File: src/rtl/itcm_loader_if.sv
// Byte-stream input channel plus ITCM write port and boot status of the ITCM loader.
// master = byte source / observer side, slave = the loader itself.
interface itcm_loader_if #(
  parameter int ITCM_AW = 15
);
  // Valid/ready: a byte transfers on every clk edge where s_valid && s_ready.
  // The source keeps s_data stable while s_valid is high and not yet accepted.
  // Idle gaps of any length are legal.
  logic                 s_valid;
  logic                 s_ready;
  logic [7:0]           s_data;
  logic                 itcm_we;
  logic [ITCM_AW-3:0]   itcm_addr;
  logic [31:0]          itcm_wdata;
  logic                 core_hold;
  logic                 load_done;
  logic                 load_err;

  modport master (
    output s_valid, s_data,
    input  s_ready, itcm_we, itcm_addr, itcm_wdata, core_hold, load_done, load_err
  );

  modport slave (
    input  s_valid, s_data,
    output s_ready, itcm_we, itcm_addr, itcm_wdata, core_hold, load_done, load_err
  );
endinterface

File: src/rtl/itcm_loader.sv
// Boot loader: parses an A5/LEN/DATA/CSUM byte frame, writes 32-bit words into the ITCM
// and releases the core from reset only once the whole image and its checksum are good.
module itcm_loader #(
  parameter int ITCM_AW = 15
) (
  input  logic             clk,
  input  logic             rst,
  itcm_loader_if.slave     bus,
  output logic [2:0]       dbg_state_o
);
  localparam int          WAW   = ITCM_AW - 2;
  localparam logic [31:0] CAP   = 32'd1 << WAW;
  localparam logic [7:0]  MAGIC = 8'hA5;

  typedef enum logic [2:0] {
    S_IDLE = 3'd0,
    S_LEN0 = 3'd1,
    S_LEN1 = 3'd2,
    S_DATA = 3'd3,
    S_CSUM = 3'd4,
    S_DONE = 3'd5,
    S_ERR  = 3'd6
  } state_t;

  state_t           state_q, state_d;
  logic [7:0]       len_lo_q, len_lo_d;
  logic [15:0]      len_q, len_d;
  logic [7:0]       csum_q, csum_d;
  logic [WAW-1:0]   word_idx_q, word_idx_d;
  logic [1:0]       lane_q, lane_d;
  logic [23:0]      shift_q, shift_d;
  logic             s_ready_q, s_ready_d;
  logic             we_q, we_d;
  logic [WAW-1:0]   addr_q, addr_d;
  logic [31:0]      wdata_q, wdata_d;
  logic             done_q, done_d;
  logic             err_q, err_d;
  logic             hold_q, hold_d;
  logic             accept;
  logic [15:0]      n_w;
  logic             last_word;

  assign accept    = bus.s_valid && s_ready_q;
  assign n_w       = {bus.s_data, len_lo_q};
  // Compared at 32 bits so a full-capacity image cannot alias through index wrap.
  assign last_word = (32'(word_idx_q) == (32'(len_q) - 32'd1));

  always_comb begin
    state_d    = state_q;
    len_lo_d   = len_lo_q;
    len_d      = len_q;
    csum_d     = csum_q;
    word_idx_d = word_idx_q;
    lane_d     = lane_q;
    shift_d    = shift_q;
    we_d       = 1'b0;
    addr_d     = addr_q;
    wdata_d    = wdata_q;

    case (state_q)
      S_IDLE: begin
        if (accept && bus.s_data == MAGIC) begin
          state_d = S_LEN0;
          csum_d  = 8'd0;
        end
      end
      S_LEN0: begin
        if (accept) begin
          len_lo_d = bus.s_data;
          csum_d   = csum_q + bus.s_data;
          state_d  = S_LEN1;
        end
      end
      S_LEN1: begin
        if (accept) begin
          len_d      = n_w;
          csum_d     = csum_q + bus.s_data;
          word_idx_d = '0;
          lane_d     = 2'd0;
          if (32'(n_w) > CAP)   state_d = S_ERR;
          else if (n_w == 16'd0) state_d = S_CSUM;
          else                   state_d = S_DATA;
        end
      end
      S_DATA: begin
        if (accept) begin
          csum_d = csum_q + bus.s_data;
          if (lane_q == 2'd3) begin
            we_d       = 1'b1;
            addr_d     = word_idx_q;
            wdata_d    = {bus.s_data, shift_q};
            word_idx_d = word_idx_q + {{(WAW-1){1'b0}}, 1'b1};
            lane_d     = 2'd0;
            if (last_word) state_d = S_CSUM;
          end else begin
            case (lane_q)
              2'd0:    shift_d[7:0]   = bus.s_data;
              2'd1:    shift_d[15:8]  = bus.s_data;
              default: shift_d[23:16] = bus.s_data;
            endcase
            lane_d = lane_q + 2'd1;
          end
        end
      end
      S_CSUM: begin
        if (accept) state_d = (bus.s_data == csum_q) ? S_DONE : S_ERR;
      end
      default: state_d = state_q;
    endcase

    // Status outputs follow the next state so they update on the deciding edge.
    s_ready_d = (state_d != S_DONE) && (state_d != S_ERR);
    done_d    = (state_d == S_DONE);
    err_d     = (state_d == S_ERR);
    hold_d    = (state_d != S_DONE);
  end

  always_ff @(posedge clk or posedge rst) begin
    if (rst) begin
      state_q    <= S_IDLE;
      len_lo_q   <= 8'd0;
      len_q      <= 16'd0;
      csum_q     <= 8'd0;
      word_idx_q <= '0;
      lane_q     <= 2'd0;
      shift_q    <= 24'd0;
      s_ready_q  <= 1'b0;
      we_q       <= 1'b0;
      addr_q     <= '0;
      wdata_q    <= 32'd0;
      done_q     <= 1'b0;
      err_q      <= 1'b0;
      hold_q     <= 1'b1;
    end else begin
      state_q    <= state_d;
      len_lo_q   <= len_lo_d;
      len_q      <= len_d;
      csum_q     <= csum_d;
      word_idx_q <= word_idx_d;
      lane_q     <= lane_d;
      shift_q    <= shift_d;
      s_ready_q  <= s_ready_d;
      we_q       <= we_d;
      addr_q     <= addr_d;
      wdata_q    <= wdata_d;
      done_q     <= done_d;
      err_q      <= err_d;
      hold_q     <= hold_d;
    end
  end

  assign bus.s_ready    = s_ready_q;
  assign bus.itcm_we    = we_q;
  assign bus.itcm_addr  = addr_q;
  assign bus.itcm_wdata = wdata_q;
  assign bus.core_hold  = hold_q;
  assign bus.load_done  = done_q;
  assign bus.load_err   = err_q;
  assign dbg_state_o    = state_q;
endmodule
File: src/flat_wrapper.sv
// flat-port wrapper written by rule: the top's interface ports become plain ports
module itcm_loader_flat 
#(
  parameter int ITCM_AW = 15
)
  (clk, rst, dbg_state_o, bus_s_valid, bus_s_data, bus_s_ready, bus_itcm_we, bus_itcm_addr, bus_itcm_wdata, bus_core_hold, bus_load_done, bus_load_err);
  itcm_loader_if #(.ITCM_AW(ITCM_AW)) bus_i ();
  input  logic clk;
  input  logic rst;
  output logic [2:0] dbg_state_o;
  input wire logic [$bits(bus_i.s_valid)-1:0] bus_s_valid;
  input wire logic [$bits(bus_i.s_data)-1:0] bus_s_data;
  output wire logic [$bits(bus_i.s_ready)-1:0] bus_s_ready;
  output wire logic [$bits(bus_i.itcm_we)-1:0] bus_itcm_we;
  output wire logic [$bits(bus_i.itcm_addr)-1:0] bus_itcm_addr;
  output wire logic [$bits(bus_i.itcm_wdata)-1:0] bus_itcm_wdata;
  output wire logic [$bits(bus_i.core_hold)-1:0] bus_core_hold;
  output wire logic [$bits(bus_i.load_done)-1:0] bus_load_done;
  output wire logic [$bits(bus_i.load_err)-1:0] bus_load_err;
  assign bus_i.s_valid = bus_s_valid;
  assign bus_i.s_data = bus_s_data;
  assign bus_s_ready = bus_i.s_ready;
  assign bus_itcm_we = bus_i.itcm_we;
  assign bus_itcm_addr = bus_i.itcm_addr;
  assign bus_itcm_wdata = bus_i.itcm_wdata;
  assign bus_core_hold = bus_i.core_hold;
  assign bus_load_done = bus_i.load_done;
  assign bus_load_err = bus_i.load_err;
  itcm_loader #(.ITCM_AW(ITCM_AW)) u_core (.clk(clk), .rst(rst), .bus(bus_i), .dbg_state_o(dbg_state_o));
endmodule
File: config.mk
export PLATFORM = asap7
export DESIGN_NAME = itcm_loader_flat
export DESIGN_NICKNAME = d
export VERILOG_FILES = /design/src/rtl/itcm_loader_if.sv /design/src/rtl/itcm_loader.sv /design/src/flat_wrapper.sv
export SDC_FILE = /design/constraint.sdc
export NUM_CORES = 1
export LEC_CHECK = 0
export ABC_AREA = 1
export BUFFER_PORTS_ARGS = -buffer_cell BUFx2_ASAP7_75t_R
export CAP_MARGIN = 40
export CORE_ASPECT_RATIO = 0.5
export CORE_MARGIN = 1.5
export CORE_UTILIZATION = 25
export CORNER = TC
export DETAILED_ROUTE_END_ITERATION = 16
export HOLD_SLACK_MARGIN = 6.0
export PLACE_DENSITY = 0.41
export SYNTH_ARGS = -nofsm -noshare
export SYNTH_HDL_FRONTEND = slang
export SYNTH_SLANG_ARGS = --single-unit
File: constraint.sdc
# times in ps, capacitances in fF
create_clock -name clk -period 580 [get_ports clk]
set_input_delay 145 -clock clk [delete_from_list [all_inputs] [get_ports clk]]
set_output_delay 145 -clock clk [all_outputs]
set_load 0.5 [all_outputs]
; ---- After elaboration in Yosys (flattened, before gate mapping)
; Cells that the tools add are included.
[op_classes]
magnitude_cmp = 1
addsub = 4
bitwise_logic = 2
eq_ne = 18
reduce_logical = 19
n_mux = 25
[ops]
columns = cell, count
row1 = 2-to-1 mux 13 bit, 3
row2 = == test 13 x 32 -> 1 bit, 1
row3 = 2-to-1 mux 3 bit, 9
row4 = one-hot mux 13 bit (2 select lines), 1
row5 = "subtractor 16 x 1 -> 17 bit, second input constant", 1
row6 = "greater-than comparator 16 x 14 -> 1 bit, second input constant", 1
row7 = zero test 16 bit, 1
row8 = 2-to-1 mux 8 bit, 2
row9 = one-hot mux 8 bit (2 select lines), 1
row10 = AND reduction 4 bit, 4
row11 = one-hot mux 3 bit (5 select lines), 1
row12 = "adder 13 x 1 -> 13 bit, second input constant", 1
row13 = "inequality test 2 x 1 -> 1 bit, second input constant", 5
row14 = "== test 3 bit, second input constant", 3
row15 = AND reduction 3 bit, 3
row16 = adder 8 bit, 1
row17 = == test 8 bit, 1
row18 = "== test 8 bit, second input constant", 1
row19 = 2-to-1 mux 2 bit, 4
row20 = "== test 3 x 2 -> 1 bit, second input constant", 2
row21 = "inequality test 3 bit, second input constant", 2
row22 = one-hot mux 2 bit (2 select lines), 1
row23 = AND reduction 2 bit, 2
row24 = nonzero test 2 bit, 2
row25 = other kinds (11), 16
[word_totals]
output_inout_bits = 53
reg_bits = 124
word_cells = 85
in_bits = 11

; ---- Logic depth before layout (Yosys ltp)
; Gate-level depths: netlist of the first run.
[depth]
word_depth = 8
mapped_depth = 15
ltp_nobuf = 14

; ---- Least setup slack after synthesis of the first run
; No wires, ideal clock.
[synth_timing]
kind = input-to-reg
startpoint = input port bus_s_data[0]
endpoint = register u_core.csum_q[6]
path_stages = 14
t_required_ps = 560.5
setup_time_ps = 19.5
slack_ps = 88.0
n_path_buf = 1
t_arrival_ps = 472.4
path_cell_list = BUFx2 -> INVx1 -> OR2x2 -> FAx1 -> FAx1 -> INVx1 -> FAx1 -> INVx1 -> FAx1 -> INVx1 -> FAx1 -> FAx1 -> AND3x1 -> AO21x1
[synth_via]
elab_chain_cells = 4
elab_cells_between_ends = 7
classes_between = add/sub: 1 / eq/ne: 2 / mux: 2 / reduce/logical: 2
[synth_lines]
columns = element, line
row1 = from (decl), flat_wrapper.sv:12  ; input wire logic [$bits(bus_i.s_data)-1:0] bus_s_data;
row2 = "parallel branches: the longest is 4 deep, another holds adder 8 bit", --
row3 = to (signal assigned), itcm_loader.sv:138  ; csum_q <= csum_d;
row4 = to (decl), itcm_loader.sv:28  ; logic [7:0] csum_q, csum_d;
; Several ways; the timed one is not identified. The select of a mux whose other input is x is not followed.
; A chain may end at the register's enable or synchronous reset.

; ---- Worst setup path in the final report of the first run
; Ends and elaborated chain as after synthesis.

==> results.md, run 1 <==
Die:
- The core footprint is 397.3 µm².
- The die boundary width is 31.35 µm.
- Pin placement for this block handled 64 I/O pins.
- The die covers 538.4 µm².
- The die boundary height is 17.18 µm.
- The floorplan has 52 rows.
- The initial utilization of the core area, before any placement, comes to 0.2529.

Worst setup path:
- The start point of the critical path is bus_s_data[0].
- STA classifies the critical path endpoint as a flip-flop.
- The startpoint type of the worst setup path is a primary input.
- Along the worst path, the maximum fanout reaches 9.
- The critical path contains buffers and inverters numbering 5 combined.
- The critical path's slowest cell is FAx1_ASAP7_75t_R.
- The worst setup path is of the primary input to flip-flop kind.
- For the worst setup path, the data arrival time is 495 ps.
- For this run, the slowest stage of the critical path takes 48 ps.
- The critical path goes through BUFx2, INVx1, OR2x2, FAx1, FAx1, INVx1, FAx1, INVx1, FAx1, INVx1, FAx1, FAx1, AND3x1, AO21x1.
- The kind of cell adding the most delay to the critical path is adder cells.
- The required time at the endpoint of the critical path is 634 ps.
- Setup slack on the worst reg-to-reg path comes out at 173 ps.
- By instance count, the cell type seen most on the critical path is FAx1_ASAP7_75t_R.
- The launch instance of the worst register-to-register path is u_core.len_q[0].

Power:
- The analysis attributes to cell leakage a power of 100.9 nW.
- The clock share of power is 0.629.
- The combinational power share is 0.040.
- The part of the power in registers is 0.332.
- The internal power of the cells totals 0.4073 mW.
- Summed over all nets, the switching power comes to 0.1569 mW.
- The power per unit of standard cell area is between 4000 and 5000 nW/µm².
- The maximum resistive drop on vdd is 0.002349 V.
- The share of total power consumed by net switching is 0.2781.

Drt:
- The total wirelength of the detailed-routed design is 2175 µm.
- The number of violations reported at the end of detailed-routing iteration 0 is 94.
- The first detailed-routing pass took 3 iterations.
- The vias per cell is ~6.2.
- The number of vias after detailed routing is 6554.
- The remaining design rule violation count is 0.
- The number of nets with antenna violations after detailed routing is 0.
- Dividing the detail-routed wire length by the instance count gives between 2 and 2.5 µm.

CTS:
- Once the clock tree was built, the setup fixing pass inserted 0 buffers.
- The number of gates given a new drive strength after cts is 0.
- The root buffer selected by CTS is BUFx8_ASAP7_75t_R.
- The TritonCTS clock tree is done.
- The clock net in this run drives a total of between 100 and 150 sinks.
- The hold-fix buffer count after cts is 0.
- In this run the deepest clock path goes through 2 buffers.
- The H-tree was split into 4 levels.
- Counting the buffers created by CTS gives 17.
- The clock-pin slew on the worst setup and hold paths is 13 ps.
- The insertion delay of the later-clocked pin in the worst-skew pair is 80 ps.

Global route:
- The number of global-route vias before repair is 6065.
- Entering global routing, the biggest net connects between 50 and 60 pins.
- The first-pass GRT wire length is 3377 µm.
- The all-layer global routing usage is 0.04997.
- The total overflow left after global routing is 0.

Logic synthesis:
- In this run, synthesis produced a sequential element count of 124.
- The cell area after technology mapping is 100.5 µm².
- The synthesized netlist cell count is 728.
- For this run, asynchronously set or reset flops after synthesis account for 1.000.
- For this run, the register share of the synthesized area comes to 0.4679.
- The number of unique standard cell types used by synthesis is 30.
- The most used flip-flop cell after synthesis is DFFASRHQNx1_ASAP7_75t_R.
- The mean instance size in the synthesized netlist is around 0.14 µm².
- The number of warnings printed during yosys synthesis is 1.

Finish:
- Across the whole layout, storage elements account for 47.01 µm².
- The layout cell share with drive strength beyond 1 is 0.1924.
- The number of fill cells in the layout is 1884.
- The growth of design area from synthesis to finish is 19.91%.
- Leaving out fill and tap cells, the most frequent cells in the layout are DFFASRHQNx1_ASAP7_75t_R (124), TIEHIx1_ASAP7_75t_R (124), INVx1_ASAP7_75t_R (123), NOR2x1_ASAP7_75t_R (122), AO21x1_ASAP7_75t_R (91).
- The layout net count is just over 900.
- The area taken by multi-input logic gates is around 45 µm².
- 0 antenna diodes ended up in the layout.

STA:
- The final critical-path required period is roughly 440 ps.
- The final cycle utilization of the critical path is 0.7615.
- Derived from the worst setup path, the maximum achievable clock frequency is approximately 2300 MHz.
- Setup slack closes at 138.3 ps.
- Setup total negative slack on the finished layout was measured at 0 ps.
- For the pin with the worst max-slew slack, the measured transition is 154.4 ps.
- The max-slew headroom at the worst pin is 0.5176.
- The max-slew violation count is 0.
- The number of hold violations in the final report came to 0.
- The count of endpoints failing setup in the final report is 0.
- Clock skew on the completed layout was measured at 6.823 ps.
- Setup repair after global routing left no endpoint under its margin.

Placement:
- The wire-length estimate of the detail-placed layout is about 1600 µm.
- The port buffer count is 63.
- The placement-stage worst setup slack is 63.03 ps.
- The final estimated routing congestion in global placement is 0.5314.

Status:
- The flow ran to the end, and the final reports show no timing, DRC or antenna violations.

Worst hold path:
- The hold path startpoint is u_core.csum_q[3].
- The worst hold path class is flip-flop to flip-flop.

Job:
- The number of maximum-capacitance violations is 0.
[area by class of cell]
class	count	area share
Clock inverter	14	0.01476
Tie cell	124	0.04502
Clock buffer	18	0.04575
Sequential cell	124	0.3902
Timing Repair Buffer	71	0.05071
Multi-Input combinational cell	442	0.3752
Inverter	127	0.04671
Tap cell	131	0.03171
[final timing paths]
kind | to | depth (start not counted)
worst max-delay path | u_core.csum_q[6] | 14
worst max register to register | u_core.bus.s_ready | 11
worst min-delay path | u_core.csum_q[3] | 1
max in group asynchronous | u_core.csum_q[0] | 3
min in group asynchronous | u_core.bus.itcm_wdata[22] | 2
worst min register to register | u_core.csum_q[3] | 1
[through the flow]
step	cells	utilization	cell area (µm²)	hold WS (ps)	power, mW
finish	1051	0.3033	120.5	62.73	0.5644
detailed placement	1018	0.2838	112.7	62.75	0.2137
global placement	1017	0.2827	112.3	62.53	0.2128
global route	1051	0.3033	120.5	64.27	0.5828
floorplan	851	-	105.9	59.77	0.2087
CTS	1050	0.3022	120.0	62.58	0.5708
[sequential cells by signal, indices dropped and copies added (netlist names), 2 cells and up]
name                   cells
u_core.shift_q            24
u_core.bus.itcm_addr      13
u_core.word_idx_q         13
u_core.len_q              16
u_core.bus.itcm_wdata     32
u_core.dbg_state_o         3
u_core.len_lo_q            8
u_core.lane_q              2
u_core.csum_q              8
[power by group through the flow]
| stage | Sequential, mW | Combinational, mW | Clock (mW) |
|---|---|---|---|
| CTS | 0.187 | 0.0226 | 0.361 |
| finish | 0.187 | 0.0224 | 0.355 |
| detailed placement | 0.191 | 0.0225 | 0 |
| global route | 0.187 | 0.0241 | 0.372 |
| floorplan | 0.192 | 0.0169 | 0 |
| global placement | 0.191 | 0.0215 | 0 |
[synthesized netlist by cell type, drive strengths merged (3+ instances only)]
library cell / number / area share
NOR3: 5 / 0.0080
NOR2: 125 / 0.11
OR3: 10 / 0.0087
OAI21: 20 / 0.023
AND3: 26 / 0.023
XNOR2: 11 / 0.018
AND4: 9 / 0.0091
NAND3: 15 / 0.025
OR2: 3 / 0.0026
NAND2: 58 / 0.053
AO21: 91 / 0.079
XOR2: 18 / 0.029
OA21: 20 / 0.020
BUF: 34 / 0.026
INV: 127 / 0.056
FA: 6 / 0.012
AND2: 9 / 0.0078
DFFASRHQN: 124 / 0.47
AOI21: 13 / 0.015
[cell families after synthesis]
family                     synth area share
and+or+nand+nor                      0.2477
adders and majority gates           0.01219
DFF                                  0.4679
buffers and inverters               0.08185
xor gates and xnor gates            0.04658
AOI/OAI and AO/OA                    0.1434
other                             0.0004354
[routing by layer]
metal	global-route usage	up-vias	wire length [µm]
M4	0.01583	77	85
M7	0	-	0
M3	0.09442	193	1032
M6	0	0	0
M2	0.1218	3807	999
M1	-	2477	-
M5	0.01188	0	58
Note: power is estimated with default switching activity, not from simulation.
==> run 2, diff against run 1 <==
--- a/config.mk
+++ b/config.mk
@@ -14,7 +14,7 @@
 export CORNER = TC
 export DETAILED_ROUTE_END_ITERATION = 16
 export HOLD_SLACK_MARGIN = 6.0
-export PLACE_DENSITY = 0.41
+export PLACE_DENSITY = 0.39
 export SYNTH_ARGS = -nofsm -noshare
 export SYNTH_HDL_FRONTEND = slang
 export SYNTH_SLANG_ARGS = --single-unit
==> constraint.sdc (replaced) <==
# times in ps, capacitances in fF
create_clock -name clk -period 420 [get_ports clk]
set_input_delay 105 -clock clk [delete_from_list [all_inputs] [get_ports clk]]
set_output_delay 105 -clock clk [all_outputs]
set_load 0.5 [all_outputs]
==> results.md, run 2 (synthesis results as in run 1) <==
Finish:
- The final standard cell count with taps included and fillers excluded is between 1000 and 1500.
- The layout cell share with drive strength beyond 1 is 0.2111.
- The number of antenna diodes in the final layout is 0.
- From synthesis to final layout, the design area changed by 20.94%.
- The top cell types in the final layout, fill and taps aside, are DFFASRHQNx1_ASAP7_75t_R (124), TIEHIx1_ASAP7_75t_R (124), NOR2x1_ASAP7_75t_R (122), INVx1_ASAP7_75t_R (120), AO21x1_ASAP7_75t_R (91).
- The layout net count is 942.
- The summed area of non-filler cells in the final layout is roughly 120 µm².
- The register with the most flip-flops in the layout has 32 of them.

CTS:
- The root buffer selected by CTS is BUFx8_ASAP7_75t_R.
- Post-CTS timing repair inserted 0 buffers for setup.
- Buffers inserted to repair hold after CTS numbered 0.
- The clock-pin slew on the worst setup and hold paths is 13 ps.
- The count of H-tree levels built during CTS is 4.
- The number of gates given a new drive strength after cts is 0.
- For the worst-skew pair, the clock arrives at the later sink with an insertion delay of 78 ps.
- The TritonCTS clock tree is done.
- The clock passes through at most 2 buffers.
- The number of clock buffers added by TritonCTS is 17.
- The total number of clock tree sinks is approximately 120.

Drt:
- After detailed routing, the number of remaining DRC violations is 0.
- The number of nets with antenna violations after detailed routing is 0.
- For this run, the detailed router's first-pass iteration total came to 2.
- In this run, the number of DRC markers left after iteration 0 of detailed routing was 147.
- In the routed layout, each cell is associated on average with a via count of 6.207.
- Summing over every cut layer, the via total after detailed routing is 6635.
- The average wire per standard cell is 2.087 µm.
- The final layout contains routed wiring with a total length of roughly 2200 µm.

Placement:
- The HPWL reported at the end of detailed placement is 1632 µm.
- Counting tap cells, the placed design contains a total of 1037 instances.
- In this run the tool buffered the top-level ports with between 60 and 70 buffer cells.
- Summing all placed instances gives a cell area of 114.4 µm².
- The final estimated routing congestion in global placement is approximately 0.54.

Worst setup path:
- Together, buffers and inverters on the worst path number 3.
- Along the worst path, the maximum fanout reaches 3.
- The critical path starts at u_core.csum_q[1].
- Data on the critical path is required at its endpoint by ~480 ps.
- The setup slack on the worst flop-to-flop path is around 27 ps.
- The critical path's slowest cell is DFFASRHQNx1_ASAP7_75t_R.
- The delay of the slowest critical-path stage is 73 ps.
- Data arrives at the worst endpoint at 449 ps.
- The worst setup path is launched from a flip-flop.
- The startpoint identified for the worst register-to-register timing path is u_core.csum_q[1].
- The signal on the critical path passes through FAx1, FAx1, INVx1, FAx1, INVx1, FAx1, INVx1, FAx1, FAx1, XOR2x2, NOR2x1, AO21x1.
- The critical path class is flip-flop to flip-flop.
- The most numerous cell type found on the critical path is FAx1_ASAP7_75t_R.
- The element type at the critical path end is a flip-flop.
- The kind of cell adding the most delay to the critical path is adder cells.

STA:
- The highest attainable clock frequency is 2547 MHz.
- The max-slew violation count is 0.
- Clock skew on the completed layout was measured at 6.537 ps.
- The count of endpoints failing setup in the final report is 0.
- Measured against its own limit, the worst slew margin works out to 0.5361.
- The actual transition at the worst max-transition pin is 148.5 ps.
- The number of hold violations in the final report is 0.
- Setup repair after global routing left no endpoint under its margin.
- The final critical-path required period is 392.7 ps.
- The final cycle utilization of the critical path is 0.9349.
- For the final routed database, the setup TNS stands at 0 ps.

Worst hold path:
- The worst hold path class is primary input to async pin.

Power:
- In this run the static leakage power is 103.1 nW.
- In this run the power density over the cells is between 6000 and 7000 nW/µm².
- After layout, the design draws a total of 0.7953 mW.
- The maximum resistive drop on vdd is 0.003332 V.

Die:
- The number of top-level design ports is 64.
- The die is 31.35 µm wide.
- The starting density of the core is 0.2529.
- The row count is 52.
- The floorplan step set the die height to 17.18 µm.
- The core footprint is 397.3 µm².
- The die covers 538.4 µm².

Global route:
- The global routing usage on M3 is 0.09871.
- The first global-routing pass estimated 3434 µm of wire.
- The M4 usage in global routing is 0.01478.
- The all-layer global routing usage is 0.05098.
- Entering global routing, the biggest net connects a little under 60 pins.
- After global routing the overflow that remains totals 0.
- In the global route stage, M2 resource usage came out at 0.1221.
- The number of global-route vias before repair is roughly 6000.
- The highest-utilization routing layer at the global route stage is M2.

Status:
- The run finished with clean final reports.

Job:
- The number of maximum-capacitance violations is 0.
-- run 2: worst reg2reg max path, stage by stage, from the launching register on --
cell and delay, ps:
DFFASRHQNx1_ASAP7_75t_R 73, FAx1_ASAP7_75t_R 38, FAx1_ASAP7_75t_R 30, INVx1_ASAP7_75t_R 19, FAx1_ASAP7_75t_R 25, INVx1_ASAP7_75t_R 19
FAx1_ASAP7_75t_R 25, INVx1_ASAP7_75t_R 19, FAx1_ASAP7_75t_R 34, FAx1_ASAP7_75t_R 27, XOR2x2_ASAP7_75t_R 34, NOR2x1_ASAP7_75t_R 10
AO21x1_ASAP7_75t_R 20
-- run 2: worst paths after layout --
path                                 endpoint  depth (start not counted)
max                          u_core.csum_q[7]                         12
min                          u_core.csum_q[4]                          2
max reg2reg                  u_core.csum_q[7]                         12
min reg2reg                  u_core.csum_q[5]                          1
max in group asynchronous  u_core.shift_q[13]                          3
min in group clk             u_core.csum_q[5]                          1
-- run 2: final cells by class --
| cell class | count | area, µm² |
|---|---|---|
| Multi-Input combinational cell | 442 | 45.20 |
| Tie cell | 124 | 5.424 |
| Inverter | 127 | 5.701 |
| Fill cell | 1891 | 275.8 |
| Sequential cell | 124 | 47.01 |
| Tap cell | 131 | 3.820 |
| Timing Repair Buffer | 89 | 7.217 |
| Clock buffer | 24 | 6.488 |
| Clock inverter | 8 | 0.6561 |
-- run 2: metal layers --
| metal | routed length [µm] | part of all wire |
|---|---|---|
| M5 | 56 | 0.025 |
| M2 | 997 | 0.45 |
| M6 | 0 | 0 |
| M3 | 1074 | 0.48 |
| M4 | 102 | 0.046 |
| M7 | 0 | 0 |
-- run 2: report_power, final --
group,switching [mW],internal (mW)
combinational,0.0249,0.00777
sequential,0,0.259
clock,0.174,0.330
-- run 2: stage by stage --
stage,setup WS (ps),util,hold slack (ps)
6_report,27.34,0.3059,49.05
5_1_grt,5.628,0.3059,47.18
4_1_cts,22.27,0.3059,49.31
3_5_place_dp,-43.67,0.2879,62.44
3_3_place_gp,-40.78,0.2879,62.16
2_1_floorplan,-19.23,-,59.77
==> run 3, diff against run 2 <==
--- a/config.mk
+++ b/config.mk
@@ -15,6 +15,7 @@
 export DETAILED_ROUTE_END_ITERATION = 16
 export HOLD_SLACK_MARGIN = 6.0
 export PLACE_DENSITY = 0.39
+export SLEW_MARGIN = 30
 export SYNTH_ARGS = -nofsm -noshare
 export SYNTH_HDL_FRONTEND = slang
 export SYNTH_SLANG_ARGS = --single-unit
==> constraint.sdc (replaced) <==
# times in ps, capacitances in fF
create_clock -name clk -period 430 [get_ports clk]
set_input_delay 107.5 -clock clk [delete_from_list [all_inputs] [get_ports clk]]
set_output_delay 107.5 -clock clk [all_outputs]
set_load 0.5 [all_outputs]
==> results.md, run 3 (synthesis results as in run 1) <==
Status:
- The flow ran to the end, and the final reports show no timing, DRC or antenna violations.

Finish:
- The area taken by multi-input logic gates is 45.20 µm².
- Of the cells placed in the final design, the portion with a size suffix greater than 1 is 0.2086.
- The final standard cell count with taps included and fillers excluded is 1066.
- The number of flip-flops in the largest register is 32.
- The utilization after layout is 0.3051.
- 0 antenna diodes ended up in the layout.
- The growth of design area from synthesis to finish is 20.62%.
- Leaving out fill and tap cells, the most frequent cells in the layout are DFFASRHQNx1_ASAP7_75t_R (124), TIEHIx1_ASAP7_75t_R (124), NOR2x1_ASAP7_75t_R (122), INVx1_ASAP7_75t_R (120), AO21x1_ASAP7_75t_R (91).
- The number of fill cells in the layout is 1939.
- For this run, the post-layout net count is 940.
- The sequential cells in the finished layout cover a total of 47.01 µm².

Die:
- In this run the core area contains 52 standard-cell rows.
- In this run the count of I/O pins placed on the die edge is between 60 and 70.
- The starting density of the core is 0.2529.
- From left edge to right edge, the die measures 31.35 µm.
- The core region is roughly 400 µm².
- The die boundary height is roughly 17 µm.
- The die covers 538.4 µm².

Job:
- The tool flagged a number of max-cap violations equal to 0.

Global route:
- The number of global-route vias before repair is 5979.
- The all-layer global routing usage is 0.05128.
- After global routing the overflow that remains totals 0.
- The first-pass GRT wire length is about 3400 µm.
- The pin count of the biggest net entering global routing is 58.

STA:
- In the finished design, the share of the clock period the worst path needs comes to 0.9398.
- Derived from the worst setup path, the maximum achievable clock frequency is around 2500 MHz.
- The count of endpoints failing setup in the final report is 0.
- The worst hold margin is 54.21 ps.
- For the pin with the worst max-slew slack, the measured transition is 153.2 ps.
- The number of hold violations in the final report was 0.
- The worst path meets setup with 25.87 ps of slack.
- The setup TNS after final layout is 0 ps.
- The max-slew violation count is 0.
- The final critical-path required period is 404.1 ps.
- Setup repair after global routing left no endpoint under its margin.
- The maximum clock skew at final layout is 6.688 ps.
- The max-slew headroom at the worst pin is 0.5211.

Drt:
- The number of violations reported at the end of detailed-routing iteration 0 is 90.
- In this run the remaining antenna-violating nets after routing total 0.
- Summed over all layers, the routed wires come to ~2200 µm.
- Dividing the detail-routed wire length by the instance count gives 2.095 µm.
- In the routed design, unresolved DRC markers number 0.
- After detailed routing, the wire length on M2 is between 1000 and 1500 µm.
- The vias per cell is 6.120.
- The number of vias after detailed routing is around 6500.
- Detailed routing placed a total of 89 µm of wire on M4.
- Before antenna repair, the detailed router went through 3 iterations.
- In the detailed route, the total length drawn on M3 is 1071 µm.

CTS:
- TritonCTS created 17 clock buffers.
- The clock-pin slew on the worst setup and hold paths is ~13 ps.
- Gates resized during post-CTS repair numbered 0.
- The post-CTS repair timing setup buffer count is 0.
- The root buffer selected by CTS is BUFx8_ASAP7_75t_R.
- Buffers inserted to repair hold after CTS numbered 0.
- The clock net in this run drives a total of 124 sinks.
- The TritonCTS clock tree is done.
- The later pin in the worst-skew pair is clocked with a latency of roughly 78 ps.
- The longest clock path from root to sink contains 2 buffers.
- CTS built an H-tree with a depth of 4.

Worst setup path:
- The required time at the endpoint of the critical path is 488 ps.
- The cell repeated most along the worst path is FAx1_ASAP7_75t_R.
- The arrival time of the worst setup path is 462 ps.
- The critical path's slowest cell is DFFASRHQNx1_ASAP7_75t_R.
- Of all nets on the critical path, the largest fanout is 3.
- The critical path goes through OR2x2, FAx1, FAx1, INVx1, FAx1, INVx1, FAx1, INVx1, FAx1, FAx1, AND3x1, AO21x1.
- The launch instance of the worst register-to-register path is u_core.csum_q[0].
- The setup slack on the worst flop-to-flop path is 26 ps.
- The critical path class is flip-flop to flip-flop.
- Counting cells, the worst reg-to-reg path comes to 12.
- The worst setup path is launched from a flip-flop.
- The worst register-to-register path ends at u_core.csum_q[6].
- STA classifies the critical path endpoint as a flip-flop.
- The largest single stage delay on the critical path is 67 ps.

Power:
- The leakage power summed over all cells is 102.3 nW.
- The maximum resistive drop on vdd is between 0.003 and 0.004 V.
- The power per unit of standard cell area is 6398 nW/µm².

Placement:
- At the end of routability-driven placement, the weighted congestion stood at approximately 0.54.
- The port buffer count is 63.
- Detailed placement ended at an HPWL of 1628 µm.
- The placement-stage worst setup slack is -35.31 ps.
- In this run, placement finished with an instance count of 1035.

Worst hold path:
- The worst hold path class is primary input to async pin.
-- run 3: changes by cell type in the layout (fill, tap and decap cells not counted) --
cell	before	now
BUFx10_ASAP7_75t_R	3	5
BUFx2_ASAP7_75t_R	64	65
BUFx6f_ASAP7_75t_R	4	1
BUFx8_ASAP7_75t_R	5	3
INVx3_ASAP7_75t_R	6	4
INVx4_ASAP7_75t_R	3	1
INVx5_ASAP7_75t_R	0	3
-- run 3: area by class of cell --
cell class	instances	share of cell area
Sequential cell	124	0.3879
Inverter	127	0.04704
Tie cell	124	0.04475
Tap cell	131	0.03152
Timing Repair Buffer	87	0.05763
Clock inverter	7	0.005294
Clock buffer	24	0.05294
Multi-Input combinational cell	442	0.3730
-- run 3: power breakdown --
part / total, mW / leakage (nW) / switching, mW / internal, mW
combinational: 0.0321 / 69.0 / 0.0243 / 0.00779
sequential: 0.253 / 22.6 / 0 / 0.253
clock: 0.490 / 10.7 / 0.171 / 0.319
total: 0.775 / 102 / 0.196 / 0.580
-- run 3: worst max path at each step --
stage	from	endpoint	slack, ps
final	u_core.csum_q[0]	u_core.csum_q[6]	26
after CTS	u_core.csum_q[0]	u_core.csum_q[6]	25
after global routing	u_core.csum_q[0]	u_core.csum_q[6]	5
after detailed placement	bus_s_data[0]	u_core.csum_q[6]	-35
after floorplan	bus_s_data[0]	u_core.csum_q[6]	-12
after global placement	bus_s_data[0]	u_core.csum_q[7]	-32
-- run 3: critical path: cells and delay by family (launching register included) --
kind                     cells  cell delay (ps)
AO/OA/AOI/OAI                1               16
flip-flops                   1               67
buffers and inverters        3               57
AND/OR/NAND/NOR              2               59
adder cells (fa/ha/maj)      6              183
-- run 3: through the flow --
stage	cell area, µm²	total power [mW]
final	121.2	0.7753
after global routing	121.2	0.7990
after CTS	121.2	0.7838
after detailed placement	114.1	0.2905
after global placement	114.1	0.2905
after floorplan	106.1	0.2822
-- run 3: routing by layer --
layer	part of all wire	vias to the layer above	GRT usage
M1	-	2508	-
M2	0.45	3742	0.1234
M3	0.48	205	0.09843
M4	0.040	69	0.01449
M5	0.026	0	0.01389
M6	0	0	0
M7	0	-	0
